===== src/rtl/uart_tx_frame.sv =====
// rtl/uart_tx_frame.sv - UART transmit framer: start, data LSB first, optional parity, stop.
// Outputs are registered from the next-state decode, so the start bit leaves on the accepting edge.
module uart_tx_frame #(
  parameter int data_width = 8
) (
  input  logic                  clk_TX,
  input  logic                  rst,
  input  logic [data_width-1:0] P_DATA,
  input  logic                  Data_Valid,
  input  logic                  PAR_EN,
  input  logic                  PAR_TYP,
  output logic                  TX_OUT,
  output logic                  Busy
);

  localparam int CNT_W = (data_width > 1) ? $clog2(data_width) : 1;
  localparam logic [CNT_W-1:0] CNT_LAST = CNT_W'(data_width - 1);

  typedef enum logic [2:0] {
    IDLE   = 3'd0,
    START  = 3'd1,
    DATA   = 3'd2,
    PARITY = 3'd3,
    STOP   = 3'd4
  } state_t;

  state_t                  state_q, state_d;
  logic [CNT_W-1:0]        cnt_q, cnt_d;
  logic [data_width-1:0]   data_q, data_d;
  logic                    par_en_q, par_en_d;
  logic                    par_bit_q, par_bit_d;
  logic                    tx_q, tx_d;
  logic                    busy_q, busy_d;

  always_ff @(posedge clk_TX or negedge rst) begin
    if (!rst) begin
      state_q   <= IDLE;
      cnt_q     <= '0;
      data_q    <= '0;
      par_en_q  <= 1'b0;
      par_bit_q <= 1'b0;
      tx_q      <= 1'b1;
      busy_q    <= 1'b0;
    end else begin
      state_q   <= state_d;
      cnt_q     <= cnt_d;
      data_q    <= data_d;
      par_en_q  <= par_en_d;
      par_bit_q <= par_bit_d;
      tx_q      <= tx_d;
      busy_q    <= busy_d;
    end
  end

  always_comb begin
    state_d   = state_q;
    cnt_d     = cnt_q;
    data_d    = data_q;
    par_en_d  = par_en_q;
    par_bit_d = par_bit_q;
    tx_d      = 1'b1;
    busy_d    = 1'b1;
    case (state_q)
      IDLE: begin
        busy_d = 1'b0;
        if (Data_Valid) begin
          data_d    = P_DATA;
          par_en_d  = PAR_EN;
          par_bit_d = (^P_DATA) ^ PAR_TYP;
          state_d   = START;
          tx_d      = 1'b0;
          busy_d    = 1'b1;
        end
      end
      START: begin
        state_d = DATA;
        cnt_d   = '0;
        tx_d    = data_q[0];
      end
      DATA: begin
        if (cnt_q == CNT_LAST) begin
          if (par_en_q) begin
            state_d = PARITY;
            tx_d    = par_bit_q;
          end else begin
            state_d = STOP;
          end
        end else begin
          cnt_d = cnt_q + 1'b1;
          tx_d  = data_q[cnt_d];
        end
      end
      PARITY: begin
        state_d = STOP;
      end
      STOP: begin
        // Busy drops together with the line returning to idle.
        state_d = IDLE;
        busy_d  = 1'b0;
      end
      default: begin
        state_d = IDLE;
        busy_d  = 1'b0;
      end
    endcase
  end

  assign TX_OUT = tx_q;
  assign Busy   = busy_q;

endmodule

===== config.mk =====
export PLATFORM = ihp-sg13g2
export DESIGN_NAME = uart_tx_frame
export DESIGN_NICKNAME = d
export VERILOG_FILES = /design/src/rtl/uart_tx_frame.sv
export SDC_FILE = /design/constraint.sdc
export NUM_CORES = 1
export LEC_CHECK = 0
export BUFFER_PORTS_ARGS = -buffer_cell sg13g2_buf_2
export CAP_MARGIN = 25
export CORE_MARGIN = 25
export CORE_UTILIZATION = 40
export CTS_CLUSTER_SIZE = 6
export DETAILED_ROUTE_END_ITERATION = 6
export PLACE_DENSITY = 0.64
export SETUP_SLACK_MARGIN = 0.02
export SLEW_MARGIN = 15
export SYNTH_ARGS = -nofsm -noshare
export SYNTH_HDL_FRONTEND = slang
export SYNTH_SLANG_ARGS = --single-unit

===== constraint.sdc =====
create_clock -name clk_TX -period 2.06 [get_ports clk_TX]
set_input_delay 0.515 -clock clk_TX [delete_from_list [all_inputs] [get_ports clk_TX]]
set_output_delay 0.515 -clock clk_TX [all_outputs]
set_load 0.1 [all_outputs]

==> impl_metrics.env, run 1 <==
export IMPL_status="finished, final reports clean"
export IMPL_ys_flop_type="dfrbpq_1"
export IMPL_final_nets=123
export IMPL_slew_viol_final=0
export IMPL_yosysWarnings=1
export IMPL_drtAntennaViolNets=0
export IMPL_drc=0
export IMPL_fin_crit_ns=1.19
export IMPL_gp_congestion=0.462
export IMPL_synth_area_um2=1700
export IMPL_htree_levels=2
export IMPL_hold_buffers=0
export IMPL_grt_pass1_wl_mm=4.17
export IMPL_synth_top_area_share=0.518
export IMPL_seqPwrFrac=0.561
export IMPL_leakage_uw=0.133
export IMPL_ios=15
export IMPL_post_drt_wl_per_cell_um=23.1
export IMPL_areaGrowthSynthToFinish_pct=10.8
export IMPL_clock_sinks=18
export IMPL_power_internal_uw=991
export IMPL_clock_latency_ns=0.19
export IMPL_die_w_um=115
export IMPL_synth_cells=86
export IMPL_clkTransAtPathRegs_ns=0.05
export IMPL_postCtsSetupRepairBufs=0
export IMPL_rsz0062_at_grt="no"
export IMPL_synth_area_top_cells="dfrbpq_1 (52%), mux2_1 (12%), xnor2_1 (6.0%), o21ai_1 (2.7%), buf_4 (2.6%)"
export IMPL_first_pass_iters=4
export IMPL_cp_arrival_ns=1.26
export IMPL_core_area_um2=3890
export IMPL_finalHoldViolCount=0
export IMPL_grt_use_metal3=0.0484
export IMPL_synth_seq_cells=18
export IMPL_vias=655
export IMPL_synth_fp_nets=99
export IMPL_p_per_area_nw_per_um2=734
export IMPL_finClkSkew_ns=0.00907
export IMPL_num_tap_cells=0
export IMPL_postPlaceCellArea_um2=1830
export IMPL_rows=16
export IMPL_root_buffer="buf_2"
export IMPL_pwr_share_comb=0.347
export IMPL_synth_commonest_cells="dfrbpq_1 (18), mux2_1 (11), xnor2_1 (7)"
export IMPL_cts_buffer_depth=2
export IMPL_crit_path_start_kind="input pin"
export IMPL_grt_use_metal2=0.0650
export IMPL_setup_violations=0
export IMPL_numPortBuffers=14
export IMPL_path_cells="buf_2 -> nand3b_1 -> buf_1 -> mux2_1"
export IMPL_die_height_um=115
export IMPL_end_kind="flop"
export IMPL_p_switching_uw=392
export IMPL_ys_seq_area_frac=0.518
export IMPL_grt_max_degree=9
export IMPL_slowest_delay_ns=0.31
export IMPL_ir_drop_mv=5.71
export IMPL_post_cts_resized=0
export IMPL_crit_type="in -> reg"
export IMPL_grt_util_metal4=0
export IMPL_first_global_vias=699
export IMPL_crit_fanout=7
export IMPL_fp_dieArea_um2=13300
export IMPL_drt_initial_drc_count=68
export IMPL_drt_total_wl_mm=2.54
export IMPL_synth_area_leader_cell="dfrbpq_1"
export IMPL_cts_made_buffers=5
export IMPL_drv_fanout=0
export IMPL_synth_cell_types=27
export IMPL_drive_gt1_frac=0.227
export IMPL_setup_tns_final_ns=0
export IMPL_syn_area_per_cell_um2=19.8
export IMPL_start_util=0.437
export IMPL_p_clk_frac=0.092
export IMPL_hp_class="reg -> reg"
export IMPL_tightest_slew_ns=0.364
export IMPL_slew_headroom=0.855
export IMPL_via_per_inst=5.95
export IMPL_grt_remaining_overflow=0
export IMPL_fmax_mhz=838
export IMPL_n_antenna_cell=0
export IMPL_stdcell_area_um2=1890
export IMPL_cts_tree="built"
export IMPL_yosysMostFrequentCell="dfrbpq_1"
export IMPL_grt_util_all_layers=0.0279
export IMPL_critical_path_slowest_cell="nand3b_1"
export IMPL_period_share=0.579
export IMPL_switching_share=0.284
export IMPL_dpl_hpwl_mm=2.08
export IMPL_antenna_found_initial=0
export IMPL_cp_required_ns=2.12
export IMPL_grt_busiest_layer="Metal2"
export IMPL_drv_cap=0
per-stage QoR:
step,std cells,power [µW],util,hold slack [ns],worst slack [ns]
after floorplan,86,1180,-,0.260,0.955
after global placement,103,1260,0.470,0.283,0.695
after detailed placement,103,1270,0.470,0.284,0.665
after CTS,110,1390,0.485,0.297,0.855
after global routing,110,1470,0.485,0.330,0.798
final,110,1380,0.485,0.292,0.866
layout make-up:
class	count	area, µm²
fillers	236	2000
flip-flops and latches	18	882
multi-input cells	62	760
repair buffers	20	171
clock buffers	5	45.4
inverters	3	16.3
clock inverters	2	10.9
metal layers:
layer   vias to the layer above  routed length, µm
Metal1                      361                  -
Metal2                      286               1320
Metal3                        8               1190
Metal4                        0                 25
Metal5                        -                  0
power by group through the flow:
stage,registers [µW],clock network [µW],logic (µW)
after floorplan,799,0,379
final,776,127,481
after CTS,780,130,482
after global routing,795,145,527
after global placement,788,0,470
after detailed placement,788,0,480
worst paths after layout:
| path | startpoint | end | slack [ns] | cells after the start |
|---|---|---|---|---|
| min in group asynchronous | rst | par_en_q$_DFFE_PN0P_ | 0.51 | 1 |
| hold reg to reg | par_bit_q$_DFFE_PN0P_ | par_bit_q$_DFFE_PN0P_ | 0.29 | 2 |
| hold / removal | par_bit_q$_DFFE_PN0P_ | par_bit_q$_DFFE_PN0P_ | 0.29 | 2 |
| setup / recovery | Data_Valid | data_q[5]$_DFFE_PN0P_ | 0.87 | 4 |
| setup reg to reg | state_q[2]$_DFFE_PN0P_ | data_q[5]$_DFFE_PN0P_ | 0.96 | 3 |
| max in group asynchronous | rst | cnt_q[2]$_DFFE_PN0P_ | 1.26 | 2 |
cell families after synthesis:
kind of cell,after synthesis,synth area share
AOI/OAI and AO/OA,15,0.0949
muxes,12,0.129
and+or+nand+nor,27,0.155
DFF,18,0.518
xor gates and xnor gates,8,0.0682
buffers and inverters,6,0.0352
worst max-delay path, delay by kind of cell:
family	cells	cell delay, ns
buffers and inverters	2	0.28
and+or+nand+nor	1	0.31
muxes	1	0.15
registers in the layout (all words and copies together) (netlist names):
| signal | flops |
|---|---|
| cnt_q | 3 |
| par_bit_q | 1 |
| state_q | 3 |
| data_q | 8 |
| par_en_q | 1 |
| Busy | 1 |
| TX_OUT | 1 |
cells in the final DEF (no fill, tap or decap), types with 2 or more instances in the layout:
| cell type | count |
|---|---|
| buf_1 | 6 |
| o21ai_1 | 5 |
| nand3_1 | 2 |
| inv_1 | 5 |
| nor2_1 | 4 |
| nor2b_1 | 3 |
| nand2_1 | 4 |
| nor3_1 | 2 |
| a21oi_1 | 4 |
| and2_1 | 2 |
| nand3b_1 | 2 |
| nand2b_1 | 2 |
| buf_2 | 19 |
| mux2_1 | 11 |
| a221oi_1 | 2 |
| a21o_1 | 2 |
| dfrbpq_1 | 18 |
| xnor2_1 | 7 |
No activity file was read; power rests on OpenSTA's default activity.
==> inputs of run 2 (changes only) <==
--- a/config.mk
+++ b/config.mk
@@ -11,7 +11,7 @@
 export CORE_UTILIZATION = 40
 export CTS_CLUSTER_SIZE = 6
 export DETAILED_ROUTE_END_ITERATION = 6
-export PLACE_DENSITY = 0.64
+export PLACE_DENSITY = 0.67
 export SETUP_SLACK_MARGIN = 0.02
 export SLEW_MARGIN = 15
 export SYNTH_ARGS = -nofsm -noshare
==> constraint.sdc (replaced) <==
create_clock -name clk_TX -period 1 [get_ports clk_TX]
set_input_delay 0.25 -clock clk_TX [delete_from_list [all_inputs] [get_ports clk_TX]]
set_output_delay 0.25 -clock clk_TX [all_outputs]
set_load 0.1 [all_outputs]
==> run 2 against run 1 <==
Effect of this change: routed wire length up 6.7%; flip-flop and latch count unchanged; design area rose by 1.1%; clock power grew 100%.
==> impl_metrics.env, run 2 (synthesized netlist as in run 1, its figures left out) <==
export IMPL_final_common_cell="buf_2"
export IMPL_clock_latency_ns=0.19
export IMPL_power_internal_uw=2060
export IMPL_crit_family="compound AO/OA/AOI/OAI gates"
export IMPL_finClkSkew_ns=0.00366
export IMPL_root_buffer="buf_2"
export IMPL_rows=16
export IMPL_ios=15
export IMPL_pwr_share_comb=0.342
export IMPL_critical_path_slowest_cell="dfrbpq_2"
export IMPL_slew_headroom=0.914
export IMPL_drv_fanout=0
export IMPL_wl_metal2_mm=1.53
export IMPL_crit_fanout=6
export IMPL_fin_cells=112
export IMPL_wl_metal3_mm=1.15
export IMPL_ir_drop_mv=15.9
export IMPL_cts_made_buffers=5
export IMPL_hold_buffers=0
export IMPL_cp_arrival_ns=0.98
export IMPL_grt_remaining_overflow=0
export IMPL_nFillCells=236
export IMPL_core_area_um2=3890
export IMPL_crit_path_start_kind="flop"
export IMPL_slowest_delay_ns=0.23
export IMPL_gp_congestion=0.460
export IMPL_dp_cells=104
export IMPL_wl_metal4_um=26
export IMPL_num_tap_cells=0
export IMPL_grt_pass1_wl_mm=4.38
export IMPL_final_cell_mix="buf_2 (21), dfrbpq_1 (17), mux2_1 (11), xnor2_1 (7), buf_1 (6)"
export IMPL_top_layer="Metal4"
export IMPL_period_share=0.921
export IMPL_p_per_area_nw_per_um2=1520
export IMPL_slew_viol_final=0
export IMPL_areaGrowthSynthToFinish_pct=11.9
export IMPL_fp_dieArea_um2=13300
export IMPL_biggestRegsByFlops="data_q (8), cnt_q (3), state_q (3)"
export IMPL_clock_sinks=18
export IMPL_htree_levels=2
export IMPL_seqPwrFrac=0.569
export IMPL_tightest_slew_ns=0.215
export IMPL_post_drt_wl_per_cell_um=24.2
export IMPL_first_pass_iters=4
export IMPL_finalHoldViolCount=0
export IMPL_dpl_hpwl_mm=2.12
export IMPL_die_w_um=115
export IMPL_numPortBuffers=14
export IMPL_rsz0062_at_grt="yes"
export IMPL_leakage_uw=0.132
export IMPL_cts_tree="built"
export IMPL_crit_type="reg -> reg"
export IMPL_fmax_mhz=1090
export IMPL_via_per_inst=5.88
export IMPL_switching_share=0.287
export IMPL_drt_initial_drc_count=105
export IMPL_antenna_found_initial=0
export IMPL_drtAntennaViolNets=0
export IMPL_fin_crit_ns=0.921
export IMPL_total_power_uw=2890
export IMPL_p_switching_uw=829
export IMPL_cp_required_ns=1.06
export IMPL_clkTransAtPathRegs_ns=0.06
export IMPL_path_cells="mux2_1 -> a221oi_1 -> a21o_1 -> a21oi_2 -> nor4_2"
export IMPL_drive_gt1_frac=0.250
export IMPL_grt_max_degree=9
export IMPL_p_clk_frac=0.090
export IMPL_die_height_um=115
export IMPL_n_antenna_cell=0
export IMPL_path_buf_inv=0
export IMPL_cts_buffer_depth=2
export IMPL_setup_violations=0
export IMPL_first_global_vias=703
export IMPL_final_nets=125
export IMPL_holdWs_ns=0.252
export IMPL_start_util=0.437
export IMPL_top_register="data_q"
export IMPL_status="finished, final reports clean"
export IMPL_end_kind="flop"
export IMPL_largest_reg_flops=8
export IMPL_grt_util_all_layers=0.0299
export IMPL_drc=0
export IMPL_hp_class="in -> reg"
export IMPL_drt_total_wl_mm=2.71
export IMPL_drv_cap=0
export IMPL_vias=659
[run 2: cell types whose count changed in the layout (fill, tap and decap cells not counted)]
cell	delta
dfrbpq_1	-1
buf_2	+2
dfrbpq_2	+1
[run 2: metrics by stage]
stage                      TNS, ns   util  cell area (µm²)  setup slack [ns]
after floorplan                  0      -             1700             0.129
after global placement           0  0.473             1840            0.0242
after detailed placement  -0.00295  0.473             1840          -0.00295
after CTS                        0  0.487             1900            0.0332
after global routing      -0.00469  0.490             1910          -0.00469
final                            0  0.490             1910            0.0793
[run 2: what timing repair did]
action / CTS / global route
endpoints found under the setup margin: 0 / 1
setup buffers: 0 / 1
gates resized for setup: 0 / 1
[run 2: worst paths after layout]
check | from | endpoint | slack (ns) | cells after the start
min in group asynchronous | rst | data_q[3]$_DFFE_PN0P_ | 0.26 | 1
max in group asynchronous | rst | state_q[1]$_DFFE_PN0P_ | 0.48 | 2
max reg2reg | cnt_q[1]$_DFFE_PN0P_ | TX_OUT$_DFF_PN1_ | 0.08 | 5
min | PAR_EN | par_en_q$_DFFE_PN0P_ | 0.25 | 2
max | cnt_q[1]$_DFFE_PN0P_ | TX_OUT$_DFF_PN1_ | 0.08 | 5
min reg2reg | par_bit_q$_DFFE_PN0P_ | par_bit_q$_DFFE_PN0P_ | 0.29 | 2
[run 2: layout make-up]
cell class	count	area [µm²]	share of cell area
clock inverter	2	10.9	0.00571
sequential	18	884	0.464
inverter	3	16.3	0.00857
clock buffer	5	45.4	0.0238
timing repair buffer	22	189	0.0990
multi-input combinational	62	760	0.399
[run 2: power groups by stage]
stage | clock network [µW] | registers (µW) | logic (µW)
4_1_cts | 264 | 1640 | 982
3_3_place_gp | 0 | 1650 | 954
2_1_floorplan | 0 | 1650 | 781
5_1_grt | 291 | 1680 | 1090
6_report | 258 | 1640 | 987
3_5_place_dp | 0 | 1650 | 978
[run 2: routing by layer]
layer   GRT usage  vias to the layer above
Metal5          0                        -
Metal4          0                        0
Metal3     0.0474                        6
Metal2     0.0756                      289
Metal1          -                      364
==> inputs of run 3 (changes only) <==
--- a/config.mk
+++ b/config.mk
@@ -7,11 +7,14 @@
 export LEC_CHECK = 0
 export BUFFER_PORTS_ARGS = -buffer_cell sg13g2_buf_2
 export CAP_MARGIN = 25
+export CELL_PAD_IN_SITES_DETAIL_PLACEMENT = 0
+export CELL_PAD_IN_SITES_GLOBAL_PLACEMENT = 2
+export CORE_ASPECT_RATIO = 1.1
 export CORE_MARGIN = 25
-export CORE_UTILIZATION = 40
+export CORE_UTILIZATION = 35
 export CTS_CLUSTER_SIZE = 6
 export DETAILED_ROUTE_END_ITERATION = 6
-export PLACE_DENSITY = 0.67
+export PLACE_DENSITY = 0.8
 export SETUP_SLACK_MARGIN = 0.02
 export SLEW_MARGIN = 15
 export SYNTH_ARGS = -nofsm -noshare
==> run 3 against run 2 <==
Effect of this change: clock power hardly changed; setup slack better by 0.0067 ns; critical path depth stayed put; count of clock-buffer cells in the layout stayed put; routed wire length is 5.2% lower; worst hold slack worse by 0.012 ns; combinational power hardly changed; sequential power hardly changed.
==> impl_metrics.env, run 3 (synthesized netlist as in run 1, its figures left out) <==
export IMPL_status="finished, final reports clean"
export IMPL_post_drt_wl_per_cell_um=22.7
export IMPL_p_clk_frac=0.089
export IMPL_antenna_found_initial=0
export IMPL_grt_remaining_overflow=0
export IMPL_wl_metal3_mm=1.16
export IMPL_finClkSkew_ns=0.00837
export IMPL_crit_path_start_kind="flop"
export IMPL_postPlaceCellArea_um2=1850
export IMPL_fp_dieArea_um2=14300
export IMPL_pwr_share_comb=0.348
export IMPL_crit_type="reg -> reg"
export IMPL_hp_class="in -> async"
export IMPL_wl_metal4_um=0
export IMPL_n_antenna_cell=0
export IMPL_drv_cap=0
export IMPL_drtAntennaViolNets=0
export IMPL_final_cell_mix="buf_2 (21), dfrbpq_1 (17), mux2_1 (11), xnor2_1 (7), buf_1 (7)"
export IMPL_setup_tns_final_ns=0
export IMPL_die_w_um=116
export IMPL_clock_sinks=18
export IMPL_numPortBuffers=14
export IMPL_ir_drop_mv=10.4
export IMPL_ios=15
export IMPL_end_kind="flop"
export IMPL_switching_share=0.281
export IMPL_root_buffer="buf_2"
export IMPL_stdcell_area_um2=1910
export IMPL_power_internal_uw=2070
export IMPL_start_util=0.380
export IMPL_wl_metal2_mm=1.41
export IMPL_dpl_hpwl_mm=2.06
export IMPL_drv_fanout=0
export IMPL_biggestRegsByFlops="data_q (8), cnt_q (3), state_q (3)"
export IMPL_setup_violations=0
export IMPL_rows=18
export IMPL_final_common_cell="buf_2"
export IMPL_drive_gt1_frac=0.257
export IMPL_crit_fanout=4
export IMPL_drt_initial_drc_count=22
export IMPL_fmax_mhz=1090
export IMPL_clkTransAtPathRegs_ns=0.06
export IMPL_top_register="data_q"
export IMPL_cp_required_ns=1.05
export IMPL_cp_arrival_ns=0.96
export IMPL_finalHoldViolCount=0
export IMPL_areaGrowthSynthToFinish_pct=12.5
export IMPL_grt_max_degree=9
export IMPL_slew_viol_final=0
export IMPL_cts_tree="built"
export IMPL_period_share=0.914
export IMPL_fin_crit_ns=0.914
export IMPL_p_per_area_nw_per_um2=1500
export IMPL_leakage_uw=0.169
export IMPL_rsz0062_at_grt="yes"
export IMPL_via_per_inst=5.62
export IMPL_p_switching_uw=807
export IMPL_vias=635
export IMPL_tightest_slew_ns=0.216
export IMPL_grt_pass1_wl_mm=4.30
export IMPL_drt_total_wl_mm=2.57
export IMPL_postCtsSetupRepairBufs=0
export IMPL_holdWs_ns=0.240
export IMPL_drc=0
export IMPL_clock_latency_ns=0.19
export IMPL_gp_congestion=0.462
export IMPL_die_height_um=123
export IMPL_htree_levels=2
export IMPL_largest_reg_flops=8
export IMPL_first_global_vias=742
export IMPL_seqPwrFrac=0.562
export IMPL_slew_headroom=0.914
export IMPL_final_nets=126
export IMPL_num_tap_cells=0
export IMPL_first_pass_iters=4
export IMPL_fin_util=0.428
export IMPL_grt_util_all_layers=0.0278
export IMPL_core_area_um2=4470
export IMPL_cts_made_buffers=5
export IMPL_cts_buffer_depth=2
==> run 3: changes by cell type in the layout (fill, tap and decap cells not counted) <==
cell    before  now
and2_1       2    1
and2_2       0    1
buf_1        6    7
==> run 3: final timing paths <==
path	startpoint	to	slack [ns]	depth (start not counted)
setup / recovery	cnt_q[1]$_DFFE_PN0P_	TX_OUT$_DFF_PN1_	0.09	5
hold / removal	rst	data_q[6]$_DFFE_PN0P_	0.24	1
setup reg to reg	cnt_q[1]$_DFFE_PN0P_	TX_OUT$_DFF_PN1_	0.09	5
hold reg to reg	par_bit_q$_DFFE_PN0P_	par_bit_q$_DFFE_PN0P_	0.29	2
max in group asynchronous	rst	data_q[0]$_DFFE_PN0P_	0.48	2
min in group clk_TX	PAR_EN	par_en_q$_DFFE_PN0P_	0.25	2
==> run 3: timing repair <==
action                                  CTS  global route
gates resized for setup                   0             2
endpoints found under the setup margin    0             3
hold buffers                              0             0
==> run 3: per-layer routing <==
layer   part of all wire  up-vias  track usage
Metal3              0.45        0       0.0479
Metal2              0.55      268       0.0649
Metal1                 -      367            -
Metal5                 0        -            0
Metal4                 0        0            0
==> run 3: final cells by class <==
class                           instances  area, µm²
Fill cell                             281       2560
Sequential cell                        18        884
Multi-Input combinational cell         62        762
Timing Repair Buffer                   23        196
Clock buffer                            5       45.4
Inverter                                3       16.3
Clock inverter                          2       10.9
==> run 3: through the flow <==
| stage | setup WS (ns) | cells | total power, µW |
|---|---|---|---|
| after detailed placement | 0.00683 | 106 | 2640 |
| after CTS | 0.0403 | 113 | 2900 |
| final | 0.0860 | 113 | 2880 |
| after global routing | 0.0120 | 113 | 3070 |
| after global placement | 0.0125 | 106 | 2630 |
| after floorplan | 0.129 | 86 | 2430 |
==> run 3: critical path, cell delays in order (launching register included) <==
cell      delay [ns]
dfrbpq_2        0.22
mux2_2          0.18
a22oi_1         0.09
a21o_1          0.13
a21oi_2         0.06
nor4_2          0.09
==> run 3: power groups by stage <==
stage                     combinational, µW  clock [µW]  sequential, µW
after global placement                  991           0            1640
after detailed placement                995           0            1640
after floorplan                         781           0            1650
after CTS                              1000         268            1630
final                                  1000         257            1620
after global routing                   1100         304            1660
